`src/rtl/opc5_arb_pkg.sv`:
```
// ----------------------------------------------------------------------------
// opc5_arb_pkg
// Shared types and constants for the OPC5 two-master memory arbiter.
//   - arb_state_e  : arbiter FSM states (IDLE, ACCESS, DONE)
//   - M_CPU/M_AUX  : master index encodings used for grants
//   - ARB_AW/ARB_DW: default address/data widths
//   - cnt_width()  : wait-counter width for a given wait-state count
// ----------------------------------------------------------------------------
package opc5_arb_pkg;

    localparam int unsigned ARB_AW = 16;
    localparam int unsigned ARB_DW = 16;

    // Master indices; also the encoding of the grant/last_grant bits.
    localparam logic M_CPU = 1'b0;
    localparam logic M_AUX = 1'b1;

    typedef enum logic [1:0] {
        IDLE   = 2'd0,
        ACCESS = 2'd1,
        DONE   = 2'd2
    } arb_state_e;

    // Counter must hold WAIT_STATES; keep at least one bit for WAIT_STATES = 0.
    function automatic int unsigned cnt_width(input int unsigned ws);
        return (ws == 0) ? 1 : $clog2(ws + 1);
    endfunction

endpackage

```
`src/rtl/opc5_arb_pick.sv`:
```
// ----------------------------------------------------------------------------
// opc5_arb_pick
// Winner selection for the two-master arbiter. Holds the last_grant register
// and combinationally picks a winner from the two request lines.
//
// Build option:
//   OPC_ARB_FIXED_PRIORITY_EN defined   -> master 0 always wins contention,
//                                          last_grant is not kept.
//   OPC_ARB_FIXED_PRIORITY_EN undefined -> round robin on last_grant.
//
// Ports:
//   clk, reset_b    : clock, synchronous active-low reset
//   req_i[1:0]      : request lines, bit 0 = CPU, bit 1 = AUX
//   done_i          : strobe, high while the arbiter is in DONE
//   done_idx_i      : master that completed (recorded as last_grant)
//   win_idx_o_c     : selected master (combinational)
//   win_vld_o_c     : at least one request present (combinational)
// ----------------------------------------------------------------------------
module opc5_arb_pick
    import opc5_arb_pkg::*;
(
    input  logic       clk,
    input  logic       reset_b,
    input  logic [1:0] req_i,
    input  logic       done_i,
    input  logic       done_idx_i,
    output logic       win_idx_o_c,
    output logic       win_vld_o_c
);

`ifdef OPC_ARB_FIXED_PRIORITY_EN

    // No history needed: CPU wins every tie.
    logic unused_done;
    assign unused_done = &{1'b0, clk, reset_b, done_i, done_idx_i};

    always_comb begin
        win_vld_o_c = |req_i;
        win_idx_o_c = M_CPU;
        if (req_i[1] && !req_i[0]) begin
            win_idx_o_c = M_AUX;
        end
    end

`else

    logic last_grant_q;
    logic last_grant_d;

    // Reset to AUX so the CPU wins the first tie.
    always_ff @(posedge clk) begin
        if (!reset_b) begin
            last_grant_q <= M_AUX;
        end else begin
            last_grant_q <= last_grant_d;
        end
    end

    always_comb begin
        last_grant_d = last_grant_q;
        if (done_i) begin
            last_grant_d = done_idx_i;
        end
    end

    // Single requester always wins; on a tie the master not granted last wins.
    always_comb begin
        win_vld_o_c = |req_i;
        win_idx_o_c = M_CPU;
        unique case (req_i)
            2'b10:   win_idx_o_c = M_AUX;
            2'b11:   win_idx_o_c = ~last_grant_q;
            default: win_idx_o_c = M_CPU;
        endcase
    end

`endif

endmodule

```
`src/rtl/opc5_mem_arbiter.sv`:
```
// ----------------------------------------------------------------------------
// opc5_mem_arbiter
// Shares one synchronous 64K x 16 memory port between the OPC5 CPU (master 0)
// and an auxiliary requester (master 1, e.g. DMA/loader). Each access runs
// IDLE -> ACCESS (WAIT_STATES + 1 cycles) -> DONE (ack pulse), giving one
// access per WAIT_STATES + 3 cycles. All outputs are registered.
//
// Build option:
//   OPC_ARB_FIXED_PRIORITY_EN : fixed CPU priority instead of round robin
//                               (selected inside opc5_arb_pick).
//
// Parameters:
//   AW          : address width
//   DW          : data width
//   WAIT_STATES : extra cycles the memory port is held per access (0..15)
//
// Ports:
//   clk, reset_b                         : clock, synchronous active-low reset
//   m0_req/m0_rnw/m0_addr/m0_wdata       : CPU request (held until ack)
//   m0_ack/m0_rdata                      : CPU completion pulse, read data
//   m1_req/m1_rnw/m1_addr/m1_wdata       : AUX request (held until ack)
//   m1_ack/m1_rdata                      : AUX completion pulse, read data
//   mem_ceb/mem_rnw/mem_addr/mem_wdata   : memory port (ceb active low)
//   mem_rdata                            : memory read data, valid the cycle
//                                          after the address is presented
// ----------------------------------------------------------------------------
module opc5_mem_arbiter
    import opc5_arb_pkg::*;
#(
    parameter int unsigned AW          = ARB_AW,
    parameter int unsigned DW          = ARB_DW,
    parameter int unsigned WAIT_STATES = 0
) (
    input  logic          clk,
    input  logic          reset_b,

    input  logic          m0_req,
    input  logic          m0_rnw,
    input  logic [AW-1:0] m0_addr,
    input  logic [DW-1:0] m0_wdata,
    output logic          m0_ack,
    output logic [DW-1:0] m0_rdata,

    input  logic          m1_req,
    input  logic          m1_rnw,
    input  logic [AW-1:0] m1_addr,
    input  logic [DW-1:0] m1_wdata,
    output logic          m1_ack,
    output logic [DW-1:0] m1_rdata,

    output logic          mem_ceb,
    output logic          mem_rnw,
    output logic [AW-1:0] mem_addr,
    output logic [DW-1:0] mem_wdata,
    input  logic [DW-1:0] mem_rdata
);

    localparam int unsigned CW = cnt_width(WAIT_STATES);

    arb_state_e    state_q,     state_d;
    logic [CW-1:0] wait_cnt_q,  wait_cnt_d;
    logic          win_q,       win_d;
    logic          mem_ceb_q,   mem_ceb_d;
    logic          mem_rnw_q,   mem_rnw_d;
    logic [AW-1:0] mem_addr_q,  mem_addr_d;
    logic [DW-1:0] mem_wdata_q, mem_wdata_d;
    logic          m0_ack_q,    m0_ack_d;
    logic          m1_ack_q,    m1_ack_d;
    logic [DW-1:0] m0_rdata_q,  m0_rdata_d;
    logic [DW-1:0] m1_rdata_q,  m1_rdata_d;

    logic          pick_idx_c;
    logic          pick_vld_c;
    logic          done_c;

    assign done_c = (state_q == DONE);

    // Winner selection and last_grant history.
    opc5_arb_pick u_pick (
        .clk         (clk),
        .reset_b     (reset_b),
        .req_i       ({m1_req, m0_req}),
        .done_i      (done_c),
        .done_idx_i  (win_q),
        .win_idx_o_c (pick_idx_c),
        .win_vld_o_c (pick_vld_c)
    );

    // State and output registers.
    always_ff @(posedge clk) begin
        if (!reset_b) begin
            state_q     <= IDLE;
            wait_cnt_q  <= '0;
            win_q       <= M_CPU;
            mem_ceb_q   <= 1'b1;
            mem_rnw_q   <= 1'b1;
            mem_addr_q  <= '0;
            mem_wdata_q <= '0;
            m0_ack_q    <= 1'b0;
            m1_ack_q    <= 1'b0;
            m0_rdata_q  <= '0;
            m1_rdata_q  <= '0;
        end else begin
            state_q     <= state_d;
            wait_cnt_q  <= wait_cnt_d;
            win_q       <= win_d;
            mem_ceb_q   <= mem_ceb_d;
            mem_rnw_q   <= mem_rnw_d;
            mem_addr_q  <= mem_addr_d;
            mem_wdata_q <= mem_wdata_d;
            m0_ack_q    <= m0_ack_d;
            m1_ack_q    <= m1_ack_d;
            m0_rdata_q  <= m0_rdata_d;
            m1_rdata_q  <= m1_rdata_d;
        end
    end

    // Next-state and next-output logic.
    always_comb begin
        state_d     = state_q;
        wait_cnt_d  = wait_cnt_q;
        win_d       = win_q;
        mem_ceb_d   = mem_ceb_q;
        mem_rnw_d   = mem_rnw_q;
        mem_addr_d  = mem_addr_q;
        mem_wdata_d = mem_wdata_q;
        m0_ack_d    = m0_ack_q;
        m1_ack_d    = m1_ack_q;
        m0_rdata_d  = m0_rdata_q;
        m1_rdata_d  = m1_rdata_q;

        unique case (state_q)
            IDLE: begin
                // Latch the winner's transaction onto the memory port.
                if (pick_vld_c) begin
                    win_d      = pick_idx_c;
                    mem_ceb_d  = 1'b0;
                    wait_cnt_d = CW'(WAIT_STATES);
                    state_d    = ACCESS;
                    if (pick_idx_c == M_AUX) begin
                        mem_rnw_d   = m1_rnw;
                        mem_addr_d  = m1_addr;
                        mem_wdata_d = m1_wdata;
                    end else begin
                        mem_rnw_d   = m0_rnw;
                        mem_addr_d  = m0_addr;
                        mem_wdata_d = m0_wdata;
                    end
                end
            end

            ACCESS: begin
                // Memory port held stable until the wait count runs out.
                if (wait_cnt_q != '0) begin
                    wait_cnt_d = wait_cnt_q - CW'(1);
                end else begin
                    mem_ceb_d = 1'b1;
                    mem_rnw_d = 1'b1;
                    state_d   = DONE;
                    if (win_q == M_AUX) begin
                        m1_ack_d = 1'b1;
                        if (mem_rnw_q) begin
                            m1_rdata_d = mem_rdata;
                        end
                    end else begin
                        m0_ack_d = 1'b1;
                        if (mem_rnw_q) begin
                            m0_rdata_d = mem_rdata;
                        end
                    end
                end
            end

            DONE: begin
                // Ack was high for this single cycle; last_grant updates in the picker.
                m0_ack_d = 1'b0;
                m1_ack_d = 1'b0;
                state_d  = IDLE;
            end

            default: begin
                state_d = IDLE;
            end
        endcase
    end

    assign m0_ack    = m0_ack_q;
    assign m1_ack    = m1_ack_q;
    assign m0_rdata  = m0_rdata_q;
    assign m1_rdata  = m1_rdata_q;
    assign mem_ceb   = mem_ceb_q;
    assign mem_rnw   = mem_rnw_q;
    assign mem_addr  = mem_addr_q;
    assign mem_wdata = mem_wdata_q;

endmodule

```
`config.mk`:
```
export PLATFORM = asap7
export DESIGN_NAME = opc5_mem_arbiter
export DESIGN_NICKNAME = d
export VERILOG_FILES = /design/src/rtl/opc5_arb_pkg.sv /design/src/rtl/opc5_arb_pick.sv /design/src/rtl/opc5_mem_arbiter.sv
export SDC_FILE = /design/constraint.sdc
export NUM_CORES = 1
export LEC_CHECK = 0
export BUFFER_PORTS_ARGS = -buffer_cell BUFx4_ASAP7_75t_R
export CAP_MARGIN = 0
export CELL_PAD_IN_SITES_DETAIL_PLACEMENT = 1
export CELL_PAD_IN_SITES_GLOBAL_PLACEMENT = 2
export CORE_ASPECT_RATIO = 1.25
export CORE_MARGIN = 1
export CORE_UTILIZATION = 32
export CORNER = TC
export CTS_CLUSTER_SIZE = 10
export DETAILED_ROUTE_END_ITERATION = 8
export PLACE_DENSITY_LB_ADDON = 0.1
export SLEW_MARGIN = 20
export SYNTH_ARGS = -nofsm -noshare
export SYNTH_HDL_FRONTEND = slang
export SYNTH_SLANG_ARGS = --single-unit
export TNS_END_PERCENT = 50
```
`constraint.sdc`:
```
# times in ps, capacitances in fF
create_clock -name clk -period 450 [get_ports clk]
set_input_delay 135 -clock clk [delete_from_list [all_inputs] [get_ports clk]]
set_output_delay 135 -clock clk [all_outputs]
set_load 1 [all_outputs]
```
==> results of run 1 <==
kinds of logic (layout without fill, tap and decap cells):
group / Yosys count / count (layout) / synth area share [%]
buf+inv: 108 / 246 / 12.9
compound gates: 141 / 141 / 31.2
flops: 72 / 72 / 42.1
simple gates: 78 / 78 / 13.8
power by group through the flow:
| stage | Combinational [mW] | Sequential [mW] | Clock (mW) |
|---|---|---|---|
| floorplan | 0.0778 | 0.231 | 0 |
| global placement | 0.126 | 0.232 | 0 |
| detailed placement | 0.126 | 0.233 | 0 |
| CTS | 0.127 | 0.225 | 0.170 |
| global route | 0.132 | 0.226 | 0.176 |
| finish | 0.125 | 0.225 | 0.166 |
layout make-up:
type                            count  area, um^2
Sequential cell                    72        21.0
Clock inverter                      2       0.146
Tap cell                          102        2.97
Fill cell                        1038        85.2
Multi-Input combinational cell    219        22.4
Inverter                           73        3.24
Clock buffer                       14        2.19
Timing Repair Buffer              157        16.0
critical path: cells and delay by family, from the launching register on:
| kind | cells | cell delay [ps] |
|---|---|---|
| buffers and inverters | 2 | 40 |
| DFF | 1 | 66 |
metrics by stage:
step	cell area [um^2]	utilization, %
6_report	67.9	44.4
5_1_grt	67.9	44.4
4_1_cts	67.9	44.4
3_5_place_dp	65.6	42.8
3_3_place_gp	65.6	42.8
2_1_floorplan	49.8	-
layer usage:
metal  vias to the layer above  GRT usage, %  part of all wire, %
M1                        1607             -                    -
M2                        2045          14.6                   39
M3                         200          13.0                   43
M4                          89          3.74                  9.2
M5                           0          4.19                  8.6
M6                           0             0                    0
M7                           -             0                    0
path summary, 6_finish.rpt:
path / startpoint / end / cells after the start / slack [ps]
max: mem_rnw$_SDFFE_PN1P_ / mem_rnw / 2 / 146
min: m1_ack$_SDFFE_PN0P_ / m1_ack$_SDFFE_PN0P_ / 2 / 70
max reg2reg: state_q[1]$_SDFFE_PN0P_ / m0_rdata[9]$_SDFFE_PN0P_ / 4 / 177
min reg2reg: m1_ack$_SDFFE_PN0P_ / m1_ack$_SDFFE_PN0P_ / 2 / 70
sequential cells by signal, indices dropped and copies added (netlist names), 2 cells and up:
register and flops:
m1_rdata 16, mem_wdata 16, m0_rdata 16, mem_addr 16, state_q 2
cells in the mapped netlist (all sizes together):
cell,instances
BUF,35
OAI22,2
AO21,34
DFFHQN,72
AND3,2
AND2,7
NAND2,67
INV,73
OA21,1
OAI21,4
AOI211,1
OA211,99
OR4,2
==> metrics.cfg, run 1 <==
[critical_path]
critical_path_s_largest_stage_delay_ps=66
critical_path_class=register to primary output
worstSetupEndpointType=primary output
cp_data_required_time_ps=315
worstPathMaxFanout=4
cpMaxStageDelayCell=DFFHQNx1_ASAP7_75t_R
worst_setup_path_start_kind=register
critical_path.cell_chain=INVx1 -> BUFx4
cp.arrival_ps=169

[power]
pwr-share-clk_pct=32.2
power_switching_mw=0.130
combinational_fraction_of_design_power_pct=24.2
finalPower_mw=0.516
irDropWorstVdd_mv=2.67
p_leak_nw=65.4
power_frac_seq_pct=43.6
internal-power_mw=0.386
power.density_nw_per_um2=7590
power_switching_share_pct=25.2

[clock_network]
postCtsSetupRepairBufs=0
tritoncts=done
clkSlewWorstSetupHoldPaths_ps=25
max-clock-path-buffers=2
clock-sinks=72
cts_made_buffers=9
postCtsResizedCells=0
cts-htree-levels=3
clock_latency_reported_for_the_late_side_of_the_worst_skew_pair_ps=63
holdBufCountCts=0
root_buffer=BUFx4_ASAP7_75t_R

[die]
starting_density_pct=32.5
design.portCount=154
floorplan.die_area_um2=210
coreArea_um2=153
placementRows=51
dieWidth_um=13.2
dieHeight_um=16.0

[global_route]
grt_first_pass_wirelength_um=1930
grt_max_degree=73
first_global_vias=4101
groute.usage.overall_pct=7.17
gr-total-overflow=0

[timing]
report.final.setup_viol=0
post-route-worst-setup-slack_ps=146
min_period_over_period_pct=67.6
timing.slew.headroom_pct=27.7
holdWs_ps=70.4
grt_setup_unrepaired=no
finalHoldViolations=0
setup_tns_ps=0
tightest_slew_ps=231
fin_worst_skew_ps=4.27
max_freq_ghz=3.29
timing.final.max_slew_violations=0
clock_period_minus_worst_slack_ps=304

[place]
gp_routability_congestion=0.511
detailed_place_hpwl_um=865
port_buffers=153
pre_cts_ws_ps=71.6
placed_cells=623

[route]
wl_m4_um=111
routed_vias=3941
detailedRoute.firstIterationViolations=44
drcViolationCount=0
route.final.wire_length_um=1210
ant_nets=0
drt-pass1-iter-count=3
wire_per_inst_um=1.89
via_per_inst=6.17
detailroute.wirelength.m3_um=518
m2_length_um=475

[cells_and_area]
layout-drive-gt1-share_pct=52.9
layout.cells.non_filler=639
mostFrequentLayoutCells=BUFx4_ASAP7_75t_R, OA211x2_ASAP7_75t_R, DFFHQNx1_ASAP7_75t_R, INVx1_ASAP7_75t_R, NAND2x1_ASAP7_75t_R
finish.net_count=618
layout.cells.most_common=BUFx4_ASAP7_75t_R
layout-area-overhead-vs-synth_pct=36.3
antenna-diode-count=0

[synth]
synth_largest_type_area_fraction_pct=42.1
ys_top_cells_by_area=DFFHQNx1_ASAP7_75t_R, OA211x2_ASAP7_75t_R, NAND2x1_ASAP7_75t_R
ys_types=17
synth.yosys.warnings=1
yosys.area.top_type=DFFHQNx1_ASAP7_75t_R
netlist_instances=399
netlist_area_before_placement_um2=49.8
count_of_state_elements_after_synthesis=72
synthesis.nets=485
syn_avg_cell_area_um2=0.125
seq_total_area_yosys_pct=42.1

[worst_hold_path]
hold_path_class=register to register

[flow_run]
max_cap_viol_count=0

[run_status]
status=complete, no violations

(Power assumes the default switching activity.)
==> run 2, diff against run 1 <==
Settings changed: CORE_UTILIZATION 32 to 30.
Clock period 450 ps to 280 ps, I/O delays scaled along.
==> metrics.cfg, run 2 (synthesis results as in run 1) <==
[timing]
tightest_slew_ps=114  ; -118 ps
post-route-worst-setup-slack_ps=28.6  ; -117 ps
min_period_over_period_pct=89.8
timing.final.max_slew_violations=0  ; unchanged
finalHoldViolations=0  ; unchanged
clock_period_minus_worst_slack_ps=251
max_freq_ghz=3.98
grt_setup_unrepaired=no
timing.slew.headroom_pct=64.5  ; +37 points
setup_tns_ps=0  ; unchanged
report.final.setup_viol=0  ; unchanged
fin_worst_skew_ps=3.41  ; -0.858 ps

[critical_path]
worstSetupEndpointType=primary output
critical_path.cell_chain=INVx1 -> BUFx4
cp_data_required_time_ps=196  ; -119 ps
worstReg2RegEnd=mem_wdata[13]$_SDFFE_PN0P_
crit_path_start=mem_rnw$_SDFFE_PN1P_
timing.critical_path.to=mem_rnw
worst-r2r-cell-count=5  ; +1
crit-reg2reg-launch=state_q[1]$_SDFFE_PN0P_
cp.arrival_ps=167  ; -2 ps
critical_path_depth=2  ; unchanged
worstPathMaxFanout=4  ; unchanged
worst_setup_path_start_kind=register
timing.reg2reg.setup_slack_ps=34  ; -143 ps
critPathTopFamily=flip-flops
critical_path_class=register to primary output
cp_num_buf_inv=2  ; unchanged
critical_path_s_largest_stage_delay_ps=66  ; about the same
cpMaxStageDelayCell=DFFHQNx1_ASAP7_75t_R

[global_route]
first_global_vias=4173  ; +1.8%
grt_first_pass_wirelength_um=1950  ; +1.4%
groute.usage.overall_pct=7.05  ; -0.12 points
grt_max_degree=73  ; unchanged
gr-total-overflow=0  ; unchanged

[cells_and_area]
layout.cells.most_common=BUFx4_ASAP7_75t_R
antenna-diode-count=0  ; unchanged
layout-area-overhead-vs-synth_pct=37.8
mostFrequentLayoutCells=BUFx4_ASAP7_75t_R, OA211x2_ASAP7_75t_R, DFFHQNx1_ASAP7_75t_R, INVx1_ASAP7_75t_R, NAND2x1_ASAP7_75t_R
layout.cells.non_filler=650  ; +1.7%
finish.net_count=626  ; +1.3%
layout-drive-gt1-share_pct=53.5  ; +0.61 points
final.fill_count=1080  ; +4.0%
layout.core_utilization_pct=41.7  ; -2.6 points

[route]
m2_length_um=457  ; -3.8%
routed_vias=3973  ; +0.81%
drcViolationCount=0  ; unchanged
route.final.wire_length_um=1240  ; +2.9%
drt-pass1-iter-count=3  ; unchanged
top_metal_layer_carrying_routed_signals=M5
via_per_inst=6.11  ; -0.89%
wl_m4_um=127  ; +14%
ant_nets=0  ; unchanged
detailedRoute.firstIterationViolations=95  ; +120%
detailroute.wirelength.m3_um=557  ; +7.5%
wire_per_inst_um=1.91  ; +1.2%

[place]
detailed_place_hpwl_um=921  ; +6.4%
pre_cts_ws_ps=19.4  ; -52.2 ps
placed_cells=635  ; +1.9%
gp_routability_congestion=0.524  ; +2.4%
port_buffers=153  ; unchanged

[power]
power_switching_mw=0.211  ; +62%
power.density_nw_per_um2=11600  ; +53%
power_switching_share_pct=26.5  ; +1.3 points
irDropWorstVdd_mv=3.27  ; +22%
internal-power_mw=0.586  ; +52%
combinational_fraction_of_design_power_pct=25.7  ; +1.5 points
pwr-share-clk_pct=29.0  ; -3.2 points
finalPower_mw=0.797  ; +55%
p_leak_nw=66.6  ; +1.8%
power_frac_seq_pct=45.3  ; +1.7 points

[die]
dieHeight_um=16.4  ; +2.9%
dieWidth_um=13.5  ; +2.8%
placementRows=53  ; +3.9%
design.portCount=154  ; unchanged
starting_density_pct=30.3  ; -2.3 points
floorplan.die_area_um2=222  ; +5.7%
coreArea_um2=165  ; +7.5%

[clock_network]
max-clock-path-buffers=2  ; unchanged
postCtsResizedCells=0  ; unchanged
cts-htree-levels=3  ; unchanged
root_buffer=BUFx4_ASAP7_75t_R
clkSlewWorstSetupHoldPaths_ps=24  ; about the same
clock_latency_reported_for_the_late_side_of_the_worst_skew_pair_ps=63  ; about the same
holdBufCountCts=0  ; unchanged
clock-sinks=72  ; unchanged
cts_made_buffers=9  ; unchanged
postCtsSetupRepairBufs=0  ; unchanged
tritoncts=done

[worst_hold_path]
hold_path_class=input pin to register
holdCritStartpoint=m0_rnw
min_delay_path_depth=3  ; +1

[flow_run]
max_cap_viol_count=0  ; unchanged

[run_status]
status=complete, no violations

-- run 2: cell type report --
type | count | area, um^2 | area share [%]
well taps | 106 | 3.09 | 4.50
clock inverters | 3 | 0.248 | 0.361
flip-flops and latches | 72 | 21.0 | 30.6
inverters | 73 | 3.24 | 4.71
repair buffers | 165 | 17.0 | 24.8
clock buffers | 12 | 1.68 | 2.44
multi-input cells | 219 | 22.4 | 32.7
-- run 2: stage by stage --
step / area, um^2 / hold slack [ps]
2_1_floorplan: 49.8 / 68.3
5_1_grt: 68.7 / 49.4
3_5_place_dp: 66.8 / 71.0
6_report: 68.7 / 53.0
3_3_place_gp: 66.8 / 70.7
4_1_cts: 68.7 / 50.1
-- run 2: per-layer routing --
layer / GRT usage [%] / vias up
M1: - / 1622
M2: 13.9 / 2043
M3: 13.3 / 220
M4: 3.55 / 88
M5: 4.12 / 0
M6: 0 / 0
M7: 0 / -
-- run 2: how the worst min path moves through the flow --
stage | endpoint | slack, ps
3_5_place_dp | m1_ack$_SDFFE_PN0P_ | 71
2_1_floorplan | m0_ack$_SDFFE_PN0P_ | 68
3_3_place_gp | m0_ack$_SDFFE_PN0P_ | 71
6_report | mem_rnw$_SDFFE_PN1P_ | 53
4_1_cts | mem_rnw$_SDFFE_PN1P_ | 50
5_1_grt | mem_rnw$_SDFFE_PN1P_ | 49
-- run 2: tightest hold or removal path: cells and delay by family --
family,cells,cell delay [ps]
AO/OA/AOI/OAI,2,25
buffers and inverters,1,22
-- run 2: power by group through the flow --
| stage | sequential, mW | combinational [mW] | clock (mW) |
|---|---|---|---|
| finish | 0.361 | 0.205 | 0.231 |
| global route | 0.363 | 0.216 | 0.249 |
| CTS | 0.362 | 0.208 | 0.238 |
| detailed placement | 0.374 | 0.207 | 0 |
| global placement | 0.374 | 0.206 | 0 |
| floorplan | 0.372 | 0.125 | 0 |
==> run 3, diff against run 2 <==
Settings changed: CORE_UTILIZATION 30 to 29, PLACE_DENSITY from default to 0.79, PLACE_DENSITY_LB_ADDON 0.1 to default, SYNTH_HIERARCHICAL from default to 1, SYNTH_MINIMUM_KEEP_SIZE from default to 0.
==> metrics.cfg, run 3 <==
[die]
starting_density_pct=29.9  ; -0.43 points
dieHeight_um=16.4  ; -0.18%
placementRows=52  ; -1.9%
coreArea_um2=161  ; -2.3%
dieWidth_um=13.5  ; -0.18%
design.portCount=154  ; unchanged
floorplan.die_area_um2=221  ; -0.36%

[critical_path]
crit_path_start=mem_rnw$_SDFFE_PN1P_
worst-r2r-cell-count=5  ; unchanged
cp.arrival_ps=171  ; +4 ps
timing.reg2reg.setup_slack_ps=31  ; -3 ps
critical_path_class=register to primary output
cp_data_required_time_ps=196  ; about the same
crit-reg2reg-launch=state_q[0]$_SDFFE_PN0P_
worst_setup_path_start_kind=register
worstReg2RegEnd=mem_wdata[10]$_SDFFE_PN0P_
worstPathMaxFanout=3  ; -1
worstSetupEndpointType=primary output

[synth]
synthFlopType=DFFHQNx1_ASAP7_75t_R
seq_total_area_yosys_pct=43.8  ; +1.6 points
synth_largest_type_area_fraction_pct=43.8  ; +1.6 points
count_of_state_elements_after_synthesis=72  ; unchanged
netlist_instances=392  ; -1.8%
synth_comb_area_leader=compound AO/OA/AOI/OAI gates
yosys.area.top_type=DFFHQNx1_ASAP7_75t_R
synth_compound_gate_area_share_pct=23.4  ; -7.8 points
post_synth_and_or_nand_nor_area_fraction_pct=20.8  ; +6.9 points
yosys.area_share.xor_xnor_pct=0  ; unchanged
syn_avg_cell_area_um2=0.122  ; -2.0%
asyncSetResetFlopFracSynth_pct=0  ; unchanged
synthesis.nets=478  ; -1.4%
yosys-top-cells-count=INVx1_ASAP7_75t_R, DFFHQNx1_ASAP7_75t_R, NAND2x1_ASAP7_75t_R, OA211x2_ASAP7_75t_R, AND2x2_ASAP7_75t_R
ys_types=20  ; +3
netlist_area_before_placement_um2=48.0  ; -3.7%
post-synth-top-count-cell=INVx1_ASAP7_75t_R
ys_top_cells_by_area=DFFHQNx1_ASAP7_75t_R, OA211x2_ASAP7_75t_R, NAND2x1_ASAP7_75t_R
synthAdderAreaFrac_pct=0  ; unchanged
synth.yosys.warnings=33  ; +32

[global_route]
first_global_vias=3906  ; -6.4%
grt_first_pass_wirelength_um=1870  ; -4.1%
groute.usage.overall_pct=6.62  ; -0.43 points
gr-total-overflow=0  ; unchanged
grt_max_degree=49  ; -33%

[clock_network]
root_buffer=BUFx4_ASAP7_75t_R
tritoncts=done
postCtsResizedCells=0  ; unchanged
clock-sinks=72  ; unchanged
clock_latency_reported_for_the_late_side_of_the_worst_skew_pair_ps=61  ; about the same
clkSlewWorstSetupHoldPaths_ps=24  ; about the same
cts-htree-levels=3  ; unchanged
cts_made_buffers=9  ; unchanged
postCtsSetupRepairBufs=0  ; unchanged
holdBufCountCts=0  ; unchanged
max-clock-path-buffers=2  ; unchanged

[cells_and_area]
layout.cells.most_common=BUFx4_ASAP7_75t_R
mostFrequentLayoutCells=BUFx4_ASAP7_75t_R, INVx1_ASAP7_75t_R, DFFHQNx1_ASAP7_75t_R, NAND2x1_ASAP7_75t_R, OA211x2_ASAP7_75t_R
layout.core_utilization_pct=42.4  ; +0.69 points
layout-drive-gt1-share_pct=53.2  ; -0.28 points
antenna-diode-count=0  ; unchanged
finish.net_count=627  ; +0.16%
layout.cells.non_filler=649  ; -0.15%
layout-area-overhead-vs-synth_pct=42.1

[timing]
clock_period_minus_worst_slack_ps=255  ; +3.55 ps
fin_worst_skew_ps=3.61  ; +0.193 ps
finalHoldViolations=0  ; unchanged
timing.slew.headroom_pct=74.1  ; +9.6 points
max_freq_ghz=3.92  ; -1.4%
setup_tns_ps=0  ; unchanged
holdWs_ps=59.4  ; +6.40 ps
min_period_over_period_pct=91.1  ; +1.3 points
grt_setup_unrepaired=no
timing.final.max_slew_violations=0  ; unchanged
post-route-worst-setup-slack_ps=25.0  ; -3.55 ps
report.final.setup_viol=0  ; unchanged
tightest_slew_ps=82.8  ; -30.8 ps

[worst_hold_path]
min_delay_path_depth=2  ; -1
hold_end=m0_rdata[12]$_SDFFE_PN0P_
hold_path_class=input pin to register
holdCritStartpoint=mem_rdata[12]

[route]
m2_length_um=482  ; +5.5%
routed_vias=3699  ; -6.9%
route.final.wire_length_um=1170  ; -6.3%
detailedRoute.firstIterationViolations=52  ; -45%
wl_m4_um=161  ; +27%
detailroute.wirelength.m3_um=480  ; -14%
ant_nets=0  ; unchanged
drcViolationCount=0  ; unchanged
drt-pass1-iter-count=4  ; +1
via_per_inst=5.70  ; -6.8%
wire_per_inst_um=1.80  ; -6.1%

[place]
port_buffers=153  ; unchanged
gp_routability_congestion=0.537  ; +2.5%
placed_cells=634  ; -0.16%
pre_cts_ws_ps=-5.13  ; -24.5 ps
detailed_place_hpwl_um=913  ; -0.85%

[power]
internal-power_mw=0.660  ; +13%
p_leak_nw=67.1  ; +0.77%
pwr-share-clk_pct=34.0  ; +5.0 points
power_switching_mw=0.209  ; -1.0%
power_frac_seq_pct=42.0  ; -3.3 points
combinational_fraction_of_design_power_pct=24.0  ; -1.7 points
power.density_nw_per_um2=12700  ; +9.8%
irDropWorstVdd_mv=3.75  ; +15%
power_switching_share_pct=24.0  ; -2.4 points

[flow_run]
max_cap_viol_count=0  ; unchanged

[run_status]
status=complete, no violations

==> run 3: changes by cell type in the layout (fill, tap and decap cells not counted), moves of 2 or more <==
cell                 change
AND2x2_ASAP7_75t_R      +28
BUFx24_ASAP7_75t_R       +2
INVx1_ASAP7_75t_R        +2
NOR2x1_ASAP7_75t_R       +3
OA211x2_ASAP7_75t_R     -33
OA21x2_ASAP7_75t_R       +3
OAI21x1_ASAP7_75t_R      -4
OR3x1_ASAP7_75t_R        +2
==> run 3: power groups by stage <==
stage               clock network (mW)  registers [mW]  logic, mW
floorplan                            0           0.375      0.123
global placement                     0           0.377      0.209
detailed placement                   0           0.378      0.211
CTS                              0.301           0.365      0.212
global route                     0.311           0.367      0.221
finish                           0.296           0.365      0.208
==> run 3: worst max path at each step <==
stage	depth (start not counted)	slack (ps)	endpoint
global placement	7	-4	mem_wdata[10]$_SDFFE_PN0P_
floorplan	6	32	mem_addr[4]$_SDFFE_PN0P_
detailed placement	7	-5	mem_wdata[10]$_SDFFE_PN0P_
CTS	2	21	mem_rnw
finish	2	25	mem_rnw
global route	2	15	mem_rnw
==> run 3: kinds of logic after synthesis <==
logic type,after synthesis
buffers and inverters,102
flip-flops,72
AO/OA/AOI/OAI,105
AND/OR/NAND/NOR,113
==> run 3: critical path: stages, from the launching register on <==
cell	delay, ps
DFFHQNx1_ASAP7_75t_R	60
INVx1_ASAP7_75t_R	20
BUFx4_ASAP7_75t_R	29
==> run 3: layout make-up <==
type | count | area (um^2)
clock buffers | 14 | 2.55
repair buffers | 164 | 17.0
inverters | 76 | 3.38
well taps | 104 | 3.03
multi-input cells | 218 | 21.2
fillers | 1044 | 92.5
flip-flops and latches | 72 | 21.0
clock inverters | 1 | 0.0729
==> run 3: through the flow <==
| step | area, um^2 | power (mW) |
|---|---|---|
| after CTS | 68.2 | 0.878 |
| final | 68.2 | 0.869 |
| after detailed placement | 65.6 | 0.589 |
| after global placement | 65.6 | 0.586 |
| after floorplan | 48.0 | 0.498 |
| after global routing | 68.2 | 0.899 |
==> run 3: metal layers <==
metal  track usage, %  vias up  share of wire (%)
M7                  0        -                  0
M6                  0        0                  0
M5               1.88        0                3.6
M4               4.95       55                 14
M3               11.6      199                 41
M2               14.4     1888                 41
M1                  -     1557                  -
